### config.mk
export PLATFORM = asap7
export DESIGN_NAME = exec_unit_pipe_flat
export DESIGN_NICKNAME = d
export VERILOG_FILES = /design/src/rtl/exec_pkg.sv /design/src/rtl/exec_unit_pipe_if.sv /design/src/rtl/alu_shift_core.sv /design/src/rtl/exec_unit_pipe.sv /design/src/flat_wrapper.sv
export SDC_FILE = /design/constraint.sdc
export NUM_CORES = 1
export LEC_CHECK = 0
export BUFFER_PORTS_ARGS = -buffer_cell BUFx2_ASAP7_75t_R
export CORE_MARGIN = 1
export CORE_UTILIZATION = 68
export CORNER = TC
export DETAILED_ROUTE_END_ITERATION = 16
export PLACE_DENSITY = 0.9
export SETUP_SLACK_MARGIN = 50.0
export SYNTH_ARGS = -nofsm -noshare
export SYNTH_HDL_FRONTEND = slang
export SYNTH_SLANG_ARGS = --single-unit
### constraint.sdc
# times in ps, capacitances in fF
create_clock -name clk -period 1230 [get_ports clk]
set_input_delay 307.5 -clock clk [delete_from_list [all_inputs] [get_ports clk]]
set_output_delay 307.5 -clock clk [all_outputs]
set_load 0.5 [all_outputs]
### src/rtl/exec_pkg.sv
// Shared opcode encoding for the pipelined execute unit.
// Bit 3 of the opcode selects the shifter group; the rest are ALU ops.
package exec_pkg;

   typedef enum logic [3:0] {
      OP_AND = 4'd0,
      OP_OR  = 4'd1,
      OP_ADD = 4'd2,
      OP_SUB = 4'd3,
      OP_SLT = 4'd4,
      OP_NOR = 4'd5,
      OP_SLL = 4'd8,
      OP_SRL = 4'd9,
      OP_SRA = 4'd10,
      OP_ROL = 4'd11
   } op_e;

   function automatic logic OP_IS_SHIFT(logic [3:0] op);
      return op[3];
   endfunction

endpackage

### src/rtl/exec_unit_pipe_if.sv
// Decode-side request and writeback-side result channels of the execute unit.
// Both channels use valid/ready: a beat moves on a rising edge where valid && ready.
interface exec_unit_pipe_if #(
   parameter int WIDTH = 32
);
   logic             in_valid;
   logic             in_ready;
   logic [3:0]       in_op;
   logic [WIDTH-1:0] in_a;
   logic [WIDTH-1:0] in_b;
   logic             out_valid;
   logic             out_ready;
   logic [WIDTH-1:0] out_result;
   logic             out_zero;
   logic             out_overflow;

   modport master (
      output in_valid, in_op, in_a, in_b, out_ready,
      input  in_ready, out_valid, out_result, out_zero, out_overflow
   );

   modport slave (
      input  in_valid, in_op, in_a, in_b, out_ready,
      output in_ready, out_valid, out_result, out_zero, out_overflow
   );
endinterface

### src/rtl/alu_shift_core.sv
// Combinational ALU + shifter behind one opcode; result flags derive from the result.
// Only the low SHW bits of b act as the shift amount.
module alu_shift_core
   import exec_pkg::*;
#(
   parameter int WIDTH = 32
) (
   input  logic [3:0]       op,
   input  logic [WIDTH-1:0] a,
   input  logic [WIDTH-1:0] b,
   output logic [WIDTH-1:0] result,
   output logic             zero,
   output logic             overflow
);
   localparam int SHW = $clog2(WIDTH);

   logic [SHW-1:0]     sh;
   logic [WIDTH-1:0]   sum;
   logic [WIDTH-1:0]   diff;
   logic [2*WIDTH-1:0] rot;

   assign sh   = b[SHW-1:0];
   assign sum  = a + b;
   assign diff = a - b;
   // Rotating {a,a} leaves the rotated word in the upper half.
   assign rot  = {a, a} << sh;

   always_comb begin
      result   = '0;
      overflow = 1'b0;
      if (OP_IS_SHIFT(op)) begin
         case (op)
            OP_SLL:  result = a << sh;
            OP_SRL:  result = a >> sh;
            OP_SRA:  result = $signed(a) >>> sh;
            OP_ROL:  result = rot[2*WIDTH-1:WIDTH];
            default: result = '0;
         endcase
      end else begin
         case (op)
            OP_AND: result = a & b;
            OP_OR:  result = a | b;
            OP_ADD: begin
               result   = sum;
               overflow = (a[WIDTH-1] == b[WIDTH-1]) && (sum[WIDTH-1] != a[WIDTH-1]);
            end
            OP_SUB: begin
               result   = diff;
               overflow = (a[WIDTH-1] != b[WIDTH-1]) && (diff[WIDTH-1] != a[WIDTH-1]);
            end
            OP_SLT:  result = {{(WIDTH-1){1'b0}}, ($signed(a) < $signed(b))};
            OP_NOR:  result = ~(a | b);
            default: result = '0;
         endcase
      end
   end

   assign zero = (result == '0);

endmodule

### src/rtl/exec_unit_pipe.sv
// Two-stage execute pipe: S1 holds the operation, S2 holds result and flags.
// A stage loads when it is empty or the stage after it is loading, so ops never reorder.
module exec_unit_pipe
   import exec_pkg::*;
#(
   parameter int WIDTH = 32
) (
   input logic             clk,
   input logic             rst_n,
   exec_unit_pipe_if.slave io
);
   logic             ready_q, ready_d;
   logic             s1_valid_q, s1_valid_d;
   logic [3:0]       s1_op_q, s1_op_d;
   logic [WIDTH-1:0] s1_a_q, s1_a_d;
   logic [WIDTH-1:0] s1_b_q, s1_b_d;
   logic             s2_valid_q, s2_valid_d;
   logic [WIDTH-1:0] s2_result_q, s2_result_d;
   logic             s2_zero_q, s2_zero_d;
   logic             s2_ovf_q, s2_ovf_d;

   logic             s1_load, s2_load;
   logic [WIDTH-1:0] core_result;
   logic             core_zero, core_ovf;

   alu_shift_core #(.WIDTH(WIDTH)) u_core (
      .op       (s1_op_q),
      .a        (s1_a_q),
      .b        (s1_b_q),
      .result   (core_result),
      .zero     (core_zero),
      .overflow (core_ovf)
   );

   // ready_q keeps the input closed while in reset and opens it one edge after release.
   always_comb begin
      s2_load     = !s2_valid_q || io.out_ready;
      s1_load     = ready_q && (!s1_valid_q || s2_load);
      ready_d     = 1'b1;
      s1_valid_d  = s1_valid_q;
      s1_op_d     = s1_op_q;
      s1_a_d      = s1_a_q;
      s1_b_d      = s1_b_q;
      s2_valid_d  = s2_valid_q;
      s2_result_d = s2_result_q;
      s2_zero_d   = s2_zero_q;
      s2_ovf_d    = s2_ovf_q;
      if (s2_load) begin
         s2_valid_d = s1_valid_q;
         if (s1_valid_q) begin
            s2_result_d = core_result;
            s2_zero_d   = core_zero;
            s2_ovf_d    = core_ovf;
         end
      end
      if (s1_load) begin
         s1_valid_d = io.in_valid;
         if (io.in_valid) begin
            s1_op_d = io.in_op;
            s1_a_d  = io.in_a;
            s1_b_d  = io.in_b;
         end
      end
   end

   always_ff @(posedge clk or negedge rst_n) begin
      if (!rst_n) begin
         ready_q     <= 1'b0;
         s1_valid_q  <= 1'b0;
         s1_op_q     <= '0;
         s1_a_q      <= '0;
         s1_b_q      <= '0;
         s2_valid_q  <= 1'b0;
         s2_result_q <= '0;
         s2_zero_q   <= 1'b0;
         s2_ovf_q    <= 1'b0;
      end else begin
         ready_q     <= ready_d;
         s1_valid_q  <= s1_valid_d;
         s1_op_q     <= s1_op_d;
         s1_a_q      <= s1_a_d;
         s1_b_q      <= s1_b_d;
         s2_valid_q  <= s2_valid_d;
         s2_result_q <= s2_result_d;
         s2_zero_q   <= s2_zero_d;
         s2_ovf_q    <= s2_ovf_d;
      end
   end

   assign io.in_ready     = s1_load;
   assign io.out_valid    = s2_valid_q;
   assign io.out_result   = s2_result_q;
   assign io.out_zero     = s2_zero_q;
   assign io.out_overflow = s2_ovf_q;

endmodule

### src/flat_wrapper.sv
// flat-port wrapper written by rule: the top's interface ports become plain ports
module exec_unit_pipe_flat import exec_pkg::*;
#(
   parameter int WIDTH = 32
)
  (clk, rst_n, io_in_valid, io_in_op, io_in_a, io_in_b, io_out_ready, io_in_ready, io_out_valid, io_out_result, io_out_zero, io_out_overflow);
  exec_unit_pipe_if #(.WIDTH(WIDTH)) io_i ();
  input logic clk;
  input logic rst_n;
  input wire logic [$bits(io_i.in_valid)-1:0] io_in_valid;
  input wire logic [$bits(io_i.in_op)-1:0] io_in_op;
  input wire logic [$bits(io_i.in_a)-1:0] io_in_a;
  input wire logic [$bits(io_i.in_b)-1:0] io_in_b;
  input wire logic [$bits(io_i.out_ready)-1:0] io_out_ready;
  output wire logic [$bits(io_i.in_ready)-1:0] io_in_ready;
  output wire logic [$bits(io_i.out_valid)-1:0] io_out_valid;
  output wire logic [$bits(io_i.out_result)-1:0] io_out_result;
  output wire logic [$bits(io_i.out_zero)-1:0] io_out_zero;
  output wire logic [$bits(io_i.out_overflow)-1:0] io_out_overflow;
  assign io_i.in_valid = io_in_valid;
  assign io_i.in_op = io_in_op;
  assign io_i.in_a = io_in_a;
  assign io_i.in_b = io_in_b;
  assign io_i.out_ready = io_out_ready;
  assign io_in_ready = io_i.in_ready;
  assign io_out_valid = io_i.out_valid;
  assign io_out_result = io_i.out_result;
  assign io_out_zero = io_i.out_zero;
  assign io_out_overflow = io_i.out_overflow;
  exec_unit_pipe #(.WIDTH(WIDTH)) u_core (.clk(clk), .rst_n(rst_n), .io(io_i));
endmodule
==> results of run 1 <==
-- sequential cells by signal, indices dropped and copies added (netlist names) --
name and count:
u_core.io.out_overflow 1, u_core.s1_valid_q 1, u_core.s1_op_q 4, u_core.s1_a_q 32
u_core.io.out_valid 1, u_core.io.out_zero 1, u_core.io.out_result 32, u_core.s1_b_q 32
u_core.ready_q 1
-- cell families (layout without fill, tap and decap cells) --
kind of cell    count (synthesis)  after routing  synth area share, %
flops                         105            105                17.33
xor+xnor                       62             62                4.329
buf+inv                       314            271                8.607
fa+ha+maj                      54             54                3.180
other cells                     1            106              0.01904
compound gates                799            799                41.03
simple gates                  648            648                25.51
-- cell type report --
| cell class | count | area (um^2) | area share (%) |
|---|---|---|---|
| clock inverter | 6 | 0.8019 | 0.3406 |
| tap | 134 | 3.907 | 1.660 |
| timing repair buffer | 123 | 9.215 | 3.914 |
| inverter | 132 | 5.861 | 2.489 |
| multi-input combinational | 1563 | 170.1 | 72.24 |
| tie | 106 | 4.636 | 1.969 |
| clock buffer | 10 | 1.123 | 0.4768 |
| sequential | 105 | 39.80 | 16.91 |
-- cell usage in the layout (no fill, tap or decap), drive strengths merged, types with 3 or more instances in the layout --
cell type / instances
OR4: 23
NAND3: 4
DFFASRHQN: 105
AO22: 66
AO21: 225
AO32: 37
OR3: 99
OA221: 10
INV: 137
AND3: 105
AO222: 5
AND5: 9
AO221: 43
FA: 3
NOR3: 4
AND2: 124
AOI22: 10
XOR2: 23
XNOR2: 39
AOI21: 28
AND4: 24
NOR2: 39
AO211: 14
OR2: 93
TIEHI: 106
AOI211: 13
BUF: 133
NAND2: 122
OA22: 23
MAJ: 51
OA211: 136
OAI21: 30
OA222: 8
OAI22: 10
OA33: 5
AOI221: 12
OA21: 121
-- layer usage --
metal	vias up	track usage (%)	share of wire (%)
M7	-	0.3146	0.25
M6	8	0.1223	0.54
M5	60	6.349	5.7
M4	470	8.292	22
M3	3013	37.12	45
M2	10890	42.29	26
M1	7360	-	-
-- path summary, 6_finish.rpt --
kind,cells after the start,slack [ps],to
max in group asynchronous,2,827,u_core.io.out_result[7]
setup / recovery,22,317,u_core.io.out_zero
setup reg to reg,22,317,u_core.io.out_zero
hold / removal,1,58,u_core.io.out_result[26]
min in group asynchronous,1,243,u_core.ready_q
hold reg to reg,1,58,u_core.io.out_result[26]
-- critical path: cells and delay by family, from the launching register on --
family / cells / cell delay [ps]
flip-flops: 1 / 60
AND/OR/NAND/NOR: 4 / 137
AO/OA/AOI/OAI: 12 / 366
adder cells (fa/ha/maj): 2 / 59
buffers and inverters: 4 / 253
-- report_power, final --
part           internal, mW  switching (mW)
Sequential            0.125          0.0483
Combinational         0.282           0.311
Clock                0.0197          0.0377
==> impl_metrics.env, run 1 <==
export IMPL_synth_cells=1983
export IMPL_synth_top_cells_by_area="DFFASRHQNx1 (17%), AO21x1 (8.5%), OA211x2 (6.9%), OA21x2 (5.4%), BUFx2 (5.1%)"
export IMPL_peakVddDrop_mv=1.148
export IMPL_totalPowerFinal_mw=0.8245
export IMPL_dr_pass1_iters=7
export IMPL_final_area_um2=235.4
export IMPL_m2_length_mm=1.760
export IMPL_cp_arrival_ps=969
export IMPL_synth_cell_type_count=52
export IMPL_place_congestion=0.7489
export IMPL_dpl_hpwl_mm=5.199
export IMPL_via_per_inst=10.01
export IMPL_yosysMostFrequentCell="AO21x1"
export IMPL_synth_top_cell_area_share_pct=17.33
export IMPL_slew_headroom_pct=22.21
export IMPL_min_path_type="reg -> reg"
export IMPL_grt_max_degree=107
export IMPL_area_growth_pct=2.494
export IMPL_synth_flop_cell="DFFASRHQNx1"
export IMPL_instances_no_fill=2179
export IMPL_holdWs_ps=57.57
export IMPL_num_antenna_cells=0
export IMPL_ys_warnings_count=1
export IMPL_cts_inserted_buffers=9
export IMPL_cts_setup_buffers=0
export IMPL_path_cells="BUFx3, INVx2, AOI22x1, OA211x2, OA31x2, AO21x1, AO211x2, AOI21x1, AO21x1, MAJx2, AOI21x1, INVx1, FAx1, OAI21x1, AO32x1, INVx1, OA21x2, AND2x2, AND5x2, AND5x1, AND5x1, AO32x2"
export IMPL_vias=21800
export IMPL_row_count=67
export IMPL_root_buffer="BUFx4"
export IMPL_clk_latency_ps=74
export IMPL_end_kind="flop"
export IMPL_synthTopCellsByCount="AO21x1 (223), BUFx2 (160), OA211x2 (136)"
export IMPL_wl_m3_mm=3.109
export IMPL_grt_first_pass_wirelength_mm=10.04
export IMPL_crit_fanout=80
export IMPL_cts_tree="built"
export IMPL_cts_resized=0
export IMPL_detail_route_antenna_nets=0
export IMPL_synthesis_area_um2=229.7
export IMPL_grtUsageTotal_pct=19.22
export IMPL_setup_violations=0
export IMPL_final_hold_viol_count=0
export IMPL_status="complete, no violations"
export IMPL_m4_length_mm=1.540
export IMPL_drt_iter0_markers=883
export IMPL_die_x_um=20.38
export IMPL_critPathLaunch="u_core.s1_b_q[0]"
export IMPL_io_buffers=107
export IMPL_utilization_pct=71.10
export IMPL_period_needed_ps=912.8
export IMPL_nNetsFinal=2115
export IMPL_rsz0062_at_grt="false"
export IMPL_maxSlewViolCount=0
export IMPL_clkTransAtPathRegs_ps=33
export IMPL_avgRoutedWirePerCell_um=3.146
export IMPL_holdCritStartpoint="u_core.io.out_result[26]"
export IMPL_clock_sinks=105
export IMPL_drt_total_wl_mm=6.855
export IMPL_slowest_stage="INVx2"
export IMPL_slowest_delay_ps=136
export IMPL_io_pins=108
export IMPL_skew_ps=7.257
export IMPL_p_leak_nw=173.5
export IMPL_fin_crit_sh_pct=74.21
export IMPL_die_area_um2=415.3
export IMPL_crit_required_ps=1286
export IMPL_maxCapViolCount=0
export IMPL_coreArea_um2=331.2
export IMPL_worstMarginPinSlew_ps=248.9
export IMPL_overflow=0
export IMPL_powerDensity_mw_per_mm2=3502
export IMPL_synth_area_leader_cell="DFFASRHQNx1"
export IMPL_place_area_um2=233.5
export IMPL_die_h_um=20.38
export IMPL_start_util_pct=69.37
export IMPL_async_reset_ff_share_pct=100.0
export IMPL_setup_tns_ps=0
export IMPL_reg2reg_from="u_core.s1_b_q[0]"
export IMPL_drive_gt1_share_pct=39.36
export IMPL_clk_path_buf_depth=2
export IMPL_fillCellCount=1702
export IMPL_h_tree_depth=3
export IMPL_drcViolationCount=0
export IMPL_dpl_cell_count=2163
export IMPL_fmax_mhz=1096
export IMPL_synth_seq_area_share_pct=17.33
export IMPL_postCtsHoldBufs=0
export IMPL_synth_area_per_cell_um2=0.1158
export IMPL_place_ws_ps=347.5
export IMPL_ys_ff_latch=105
export IMPL_critPathKind="reg -> reg"
export IMPL_worst_slack_ps=317.2
export IMPL_crit_path_start_kind="flop"
export IMPL_grt_pass1_vias=18350
Note: power is estimated with default switching activity, not from simulation.
==> run 2, diff against run 1 <==
--- a/config.mk
+++ b/config.mk
@@ -7,10 +7,10 @@
 export LEC_CHECK = 0
 export BUFFER_PORTS_ARGS = -buffer_cell BUFx2_ASAP7_75t_R
 export CORE_MARGIN = 1
-export CORE_UTILIZATION = 68
+export CORE_UTILIZATION = 57
 export CORNER = TC
 export DETAILED_ROUTE_END_ITERATION = 16
-export PLACE_DENSITY = 0.9
+export PLACE_DENSITY = 0.8
 export SETUP_SLACK_MARGIN = 50.0
 export SYNTH_ARGS = -nofsm -noshare
 export SYNTH_HDL_FRONTEND = slang
==> constraint.sdc (replaced) <==
# times in ps, capacitances in fF
create_clock -name clk -period 770 [get_ports clk]
set_input_delay 192.5 -clock clk [delete_from_list [all_inputs] [get_ports clk]]
set_output_delay 192.5 -clock clk [all_outputs]
set_load 0.5 [all_outputs]
==> impl_metrics.env, run 2 (same netlist as run 1, synthesis figures left out) <==
export IMPL_grtUsagem4_pct=8.767
export IMPL_crit_path_end="u_core.io.out_zero"
export IMPL_cts_tree="built"
export IMPL_rsz0062_at_grt="false"
export IMPL_peakVddDrop_mv=1.961
export IMPL_setup_tns_ps=0
export IMPL_avgRoutedWirePerCell_um=3.162
export IMPL_coreArea_um2=400.3
export IMPL_worstMarginPinSlew_ps=239.9
export IMPL_reg2reg_depth=21
export IMPL_dr_pass1_iters=4
export IMPL_use_m2_pct=37.21
export IMPL_setup_violations=0
export IMPL_worst_path_stages=21
export IMPL_status="complete, no violations"
export IMPL_clk_path_buf_depth=2
export IMPL_crit_fanout=10
export IMPL_maxSlewViolCount=0
export IMPL_end_kind="flop"
export IMPL_nNetsFinal=2152
export IMPL_drcViolationCount=0
export IMPL_cp_top_family="compound AO/OA/AOI/OAI gates"
export IMPL_postCtsHoldBufs=0
export IMPL_h_tree_depth=3
export IMPL_drt_total_wl_mm=7.049
export IMPL_crit_required_ps=824
export IMPL_detail_route_antenna_nets=0
export IMPL_cts_setup_buffers=0
export IMPL_path_cells="XNOR2x2, AND2x2, AND3x1, AND3x1, AO21x1, AO211x2, AOI21x1, AO21x1, MAJx2, AOI21x1, INVx1, FAx1, OAI21x1, AO32x1, INVx1, OA21x2, AND2x2, AND5x2, AND5x1, AND5x1, AO32x2"
export IMPL_holdWs_ps=57.68
export IMPL_fmax_mhz=1433
export IMPL_crit_path_start_kind="flop"
export IMPL_die_x_um=22.07
export IMPL_io_buffers=107
export IMPL_slowest_delay_ps=97
export IMPL_cts_resized=0
export IMPL_slew_headroom_pct=25.04
export IMPL_min_path_type="reg -> reg"
export IMPL_reg2reg_from="u_core.s1_a_q[11]"
export IMPL_die_h_um=22.07
export IMPL_root_buffer="BUFx4"
export IMPL_row_count=74
export IMPL_grt_busiest_layer="M2"
export IMPL_vias=21470
export IMPL_drive_gt1_share_pct=40.41
export IMPL_clk_latency_ps=74
export IMPL_whs_path_depth=1
export IMPL_critPathKind="reg -> reg"
export IMPL_fin_crit_sh_pct=90.60
export IMPL_use_m3_pct=32.17
export IMPL_num_antenna_cells=0
export IMPL_critPathLaunch="u_core.s1_a_q[11]"
export IMPL_clkTransAtPathRegs_ps=31
export IMPL_clock_sinks=105
export IMPL_grt_pass1_vias=18240
export IMPL_start_util_pct=57.39
export IMPL_die_area_um2=487.3
export IMPL_grt_max_degree=106
export IMPL_cp_buffers_inverters=2
export IMPL_period_needed_ps=697.6
export IMPL_drt_iter0_markers=838
export IMPL_cts_inserted_buffers=9
export IMPL_grtUsageTotal_pct=16.95
export IMPL_r2r_end="u_core.io.out_zero"
export IMPL_dpl_hpwl_mm=5.517
export IMPL_final_hold_viol_count=0
export IMPL_via_per_inst=9.632
export IMPL_cp_arrival_ps=752
export IMPL_most_common_layout_cells="AO21x1 (223), OA211x2 (136), INVx1 (128), AND2x2 (124), NAND2x1 (122)"
export IMPL_place_congestion=0.7985
export IMPL_slowest_stage="DFFASRHQNx1"
export IMPL_powerDensity_mw_per_mm2=5562
export IMPL_io_pins=108
export IMPL_maxCapViolCount=0
export IMPL_skew_ps=6.649
export IMPL_p_leak_nw=178.7
export IMPL_layout_commonest_cell="AO21x1"
export IMPL_r2r_slack_ps=72
export IMPL_grt_first_pass_wirelength_mm=10.33
export IMPL_overflow=0
export IMPL_area_growth_pct=4.132
[run 2: changes by cell type in the layout (fill, tap and decap cells not counted)]
cell / before / now
BUFx3: 17 / 49
BUFx6f: 0 / 5
BUFx8: 0 / 2
CKINVDCx5p33: 1 / 0
INVx4: 2 / 1
INVx6: 1 / 0
[run 2: per-layer routing]
metal	up-vias	share of wire (%)	wire (um)
M1	7433	-	-
M2	11110	29	2017
M3	2461	45	3159
M4	393	21	1448
M5	65	4.9	343
M6	6	0.87	61
M7	-	0.27	19
[run 2: final cells by class]
cell class	instances	area (um^2)
clock inverter	3	0.2770
clock buffer	12	1.473
multi-input combinational	1563	170.1
tap	148	4.316
sequential	105	39.80
inverter	132	5.861
timing repair buffer	160	12.74
fill	2118	161.1
tie	106	4.636
[run 2: how the worst min path moves through the flow]
stage	start	to	slack, ps
5_1_grt	u_core.io.out_result[26]	u_core.io.out_result[26]	58
3_3_place_gp	u_core.io.out_result[26]	u_core.io.out_result[26]	59
6_report	u_core.io.out_result[26]	u_core.io.out_result[26]	58
3_5_place_dp	u_core.io.out_result[26]	u_core.io.out_result[26]	59
4_1_cts	u_core.io.out_result[26]	u_core.io.out_result[26]	58
2_1_floorplan	u_core.io.out_result[8]	u_core.io.out_result[8]	56
[run 2: where the power goes]
| group | total, mW | internal [mW] | switching [mW] |
|---|---|---|---|
| registers | 0.247 | 0.200 | 0.0475 |
| clock network | 0.0915 | 0.0374 | 0.0540 |
| logic | 0.992 | 0.460 | 0.532 |
| total | 1.33 | 0.697 | 0.633 |
[run 2: through the flow]
step | setup slack, ps | utilization [%] | power, mW | std cells | area (um^2)
floorplan | 106.3 | - | 1.066 | 2088 | 234.3
global placement | 92.48 | 59.32 | 1.208 | 2214 | 237.5
detailed placement | 84.92 | 59.32 | 1.217 | 2214 | 237.5
CTS | 79.53 | 59.76 | 1.306 | 2229 | 239.2
global route | 59.93 | 59.76 | 1.360 | 2229 | 239.2
finish | 72.37 | 59.76 | 1.330 | 2229 | 239.2
[run 2: worst reg2reg max path: stages, from the launching register on]
cell,delay (ps)
DFFASRHQNx1,97
XNOR2x2,54
AND2x2,27
AND3x1,27
AND3x1,25
AO21x1,27
AO211x2,39
AOI21x1,14
AO21x1,29
MAJx2,34
AOI21x1,19
INVx1,15
FAx1,26
OAI21x1,15
AO32x1,34
INVx1,9
OA21x2,24
AND2x2,21
AND5x2,40
AND5x1,39
AND5x1,36
AO32x2,28
==> run 3, diff against run 2 <==
--- a/config.mk
+++ b/config.mk
@@ -14,4 +14,6 @@
 export SETUP_SLACK_MARGIN = 50.0
 export SYNTH_ARGS = -nofsm -noshare
 export SYNTH_HDL_FRONTEND = slang
+export SYNTH_HIERARCHICAL = 1
+export SYNTH_MINIMUM_KEEP_SIZE = 0
 export SYNTH_SLANG_ARGS = --single-unit
==> impl_metrics.env, run 3 <==
export IMPL_maxSlewViolCount=32
export IMPL_drt_iter0_markers=938
export IMPL_critPathLaunch="u_core/s1_b_q[0]"
export IMPL_end_kind="flop"
export IMPL_worst_slack_ps=28.92
export IMPL_clkTransAtPathRegs_ps=30
export IMPL_reg2reg_depth=15
export IMPL_clk_path_buf_depth=2
export IMPL_ys_warnings_count=34
export IMPL_synth_top_cells_by_area="DFFASRHQNx1 (16%), AO21x1 (7.2%), OA211x2 (6.0%), OA21x2 (5.4%), NAND2x1 (4.8%)"
export IMPL_path_cells="INVx4, BUFx6f, NAND2x1, OA21x2, AO21x1, AOI211x1, AOI221x1, AO32x1, AND3x1, AND4x1, AND5x1, AND5x1, AND4x2, OR3x1, OA21x2"
export IMPL_final_hold_viol_count=0
export IMPL_peakVddDrop_mv=2.329
export IMPL_die_x_um=22.77
export IMPL_reg2reg_from="u_core/s1_b_q[0]"
export IMPL_cts_inserted_buffers=9
export IMPL_nNetsFinal=2366
export IMPL_setup_violations=0
export IMPL_min_path_type="reg -> reg"
export IMPL_synth_cell_type_count=53
export IMPL_synth_flop_cell="DFFASRHQNx1"
export IMPL_drive_gt1_share_pct=37.94
export IMPL_clock_sinks=105
export IMPL_crit_required_ps=824
export IMPL_violations="slew limit"
export IMPL_r2r_slack_ps=29
export IMPL_area_growth_pct=5.184
export IMPL_detail_route_antenna_nets=0
export IMPL_synth_top_cell_area_share_pct=16.19
export IMPL_place_ws_ps=24.66
export IMPL_h_tree_depth=3
export IMPL_root_buffer="BUFx4"
export IMPL_postCtsHoldBufs=0
export IMPL_powerDensity_mw_per_mm2=5694
export IMPL_place_congestion=0.7713
export IMPL_synth_cells=2154
export IMPL_fmax_mhz=1349
export IMPL_setup_tns_ps=0
export IMPL_period_needed_ps=741.1
export IMPL_dr_pass1_iters=4
export IMPL_dpl_hpwl_mm=6.037
export IMPL_slowest_delay_ps=70
export IMPL_row_count=76
export IMPL_via_per_inst=9.441
export IMPL_grt_first_pass_wirelength_mm=11.10
export IMPL_crit_fanout=152
export IMPL_crit_path_end="u_core/io.out_zero"
export IMPL_slowest_stage="NAND2x1"
export IMPL_most_common_layout_cells="AO21x1 (203), INVx1 (197), NAND2x1 (136), OA21x2 (131), AND2x2 (129)"
export IMPL_rsz0062_at_grt="true"
export IMPL_synthTopCellsByCount="INVx1 (215), AO21x1 (203), BUFx2 (142)"
export IMPL_num_antenna_cells=0
export IMPL_grt_max_degree=153
export IMPL_avgRoutedWirePerCell_um=3.123
export IMPL_overflow=0
export IMPL_r2r_end="u_core/io.out_zero"
export IMPL_die_area_um2=518.3
export IMPL_start_util_pct=57.77
export IMPL_skew_ps=6.029
export IMPL_ys_ff_latch=105
export IMPL_vias=23110
export IMPL_io_pins=108
export IMPL_yosysMostFrequentCell="INVx1"
export IMPL_maxCapViolCount=0
export IMPL_async_reset_ff_share_pct=100.0
export IMPL_crit_path_start_kind="flop"
export IMPL_critPathKind="reg -> reg"
export IMPL_synth_area_per_cell_um2=0.1141
export IMPL_grtUsageTotal_pct=17.30
export IMPL_worstMarginPinSlew_ps=335.3
export IMPL_layout_commonest_cell="AO21x1"
export IMPL_grt_pass1_vias=19850
export IMPL_synth_area_leader_cell="DFFASRHQNx1"
export IMPL_drcViolationCount=0
export IMPL_cp_arrival_ps=795
export IMPL_die_h_um=22.77
export IMPL_synthesis_area_um2=245.8
export IMPL_clk_latency_ps=74
export IMPL_coreArea_um2=425.5
export IMPL_synth_seq_area_share_pct=16.19
export IMPL_drt_total_wl_mm=7.644
export IMPL_p_leak_nw=194.4
export IMPL_io_buffers=107
export IMPL_slew_headroom_pct=-4.780
export IMPL_fin_crit_sh_pct=96.24
export IMPL_cts_tree="built"
export IMPL_status="complete, but fails checks"
-- run 3: changes by cell type after synthesis, sizes merged, moves of 16 or more --
cell and delta:
AND4 +82, OA22 -18, NOR2 +30, AND3 -27, OR2 -60, AO22 -35
INV +87, OR3 +19, AOI211 +16
-- run 3: power breakdown --
part	switching, mW	internal, mW
Combinational	0.647	0.522
Clock	0.0533	0.0373
Sequential	0.0132	0.199
Total	0.714	0.758
-- run 3: routing by layer --
metal	up-vias	routed length, um	GRT usage [%]	share of wire [%]
M1	8036	-	-	-
M2	11960	2120	36.81	28
M3	2660	3464	32.85	45
M4	426	1589	9.525	21
M5	32	429	5.935	5.6
M6	0	41	0.2308	0.54
M7	-	0	0	0
-- run 3: cell families after synthesis --
family          share of synthesized area, %
other cells                          0.01779
fa+ha+maj                              2.384
flops                                  16.19
buf+inv                                10.57
compound gates                         38.49
simple gates                           26.98
xor+xnor                               5.362
-- run 3: layout make-up --
| type | instances | area (um^2) |
|---|---|---|
| clock buffers | 12 | 1.473 |
| fillers | 2253 | 166.9 |
| clock inverters | 4 | 0.2916 |
| well taps | 152 | 4.432 |
| flip-flops and latches | 105 | 39.80 |
| repair buffers | 212 | 17.44 |
| inverters | 219 | 9.944 |
| tie cells | 106 | 4.636 |
| multi-input cells | 1638 | 180.5 |
-- run 3: what timing repair did --
action	CTS	global route
setup buffers	23	4
resized for setup	24	2
pin swaps	20	16
endpoints found under the setup margin	1	1
-- run 3: worst min path at each step --
stage	startpoint	end	slack [ps]	cells past startpoint
global placement	u_core/s1_a_q[26]	u_core/s1_a_q[26]	58	1
finish	u_core/s1_a_q[26]	u_core/s1_a_q[26]	58	1
detailed placement	u_core/s1_a_q[26]	u_core/s1_a_q[26]	59	1
CTS	u_core/s1_a_q[26]	u_core/s1_a_q[26]	58	1
global route	u_core/s1_a_q[26]	u_core/s1_a_q[26]	59	1
floorplan	u_core/s1_a_q[26]	u_core/s1_a_q[26]	56	1
-- run 3: critical path, delay by kind of cell, from the launching register on --
kind / cells / cell delay (ps)
DFF: 1 / 70
and+or+nand+nor: 7 / 273
buffers and inverters: 2 / 74
AOI/OAI and AO/OA: 6 / 209
-- run 3: per-stage QoR --
| stage | power, mW | hold WS, ps | utilization [%] | instances | cell area [um^2] |
|---|---|---|---|---|---|
| global placement | 1.317 | 58.24 | 59.58 | 2405 | 253.5 |
| CTS | 1.440 | 57.61 | 60.67 | 2444 | 258.2 |
| detailed placement | 1.329 | 58.70 | 59.58 | 2405 | 253.5 |
| global route | 1.506 | 59.40 | 60.77 | 2448 | 258.6 |
| finish | 1.472 | 57.92 | 60.77 | 2448 | 258.6 |
| floorplan | 1.166 | 56.17 | - | 2259 | 250.6 |
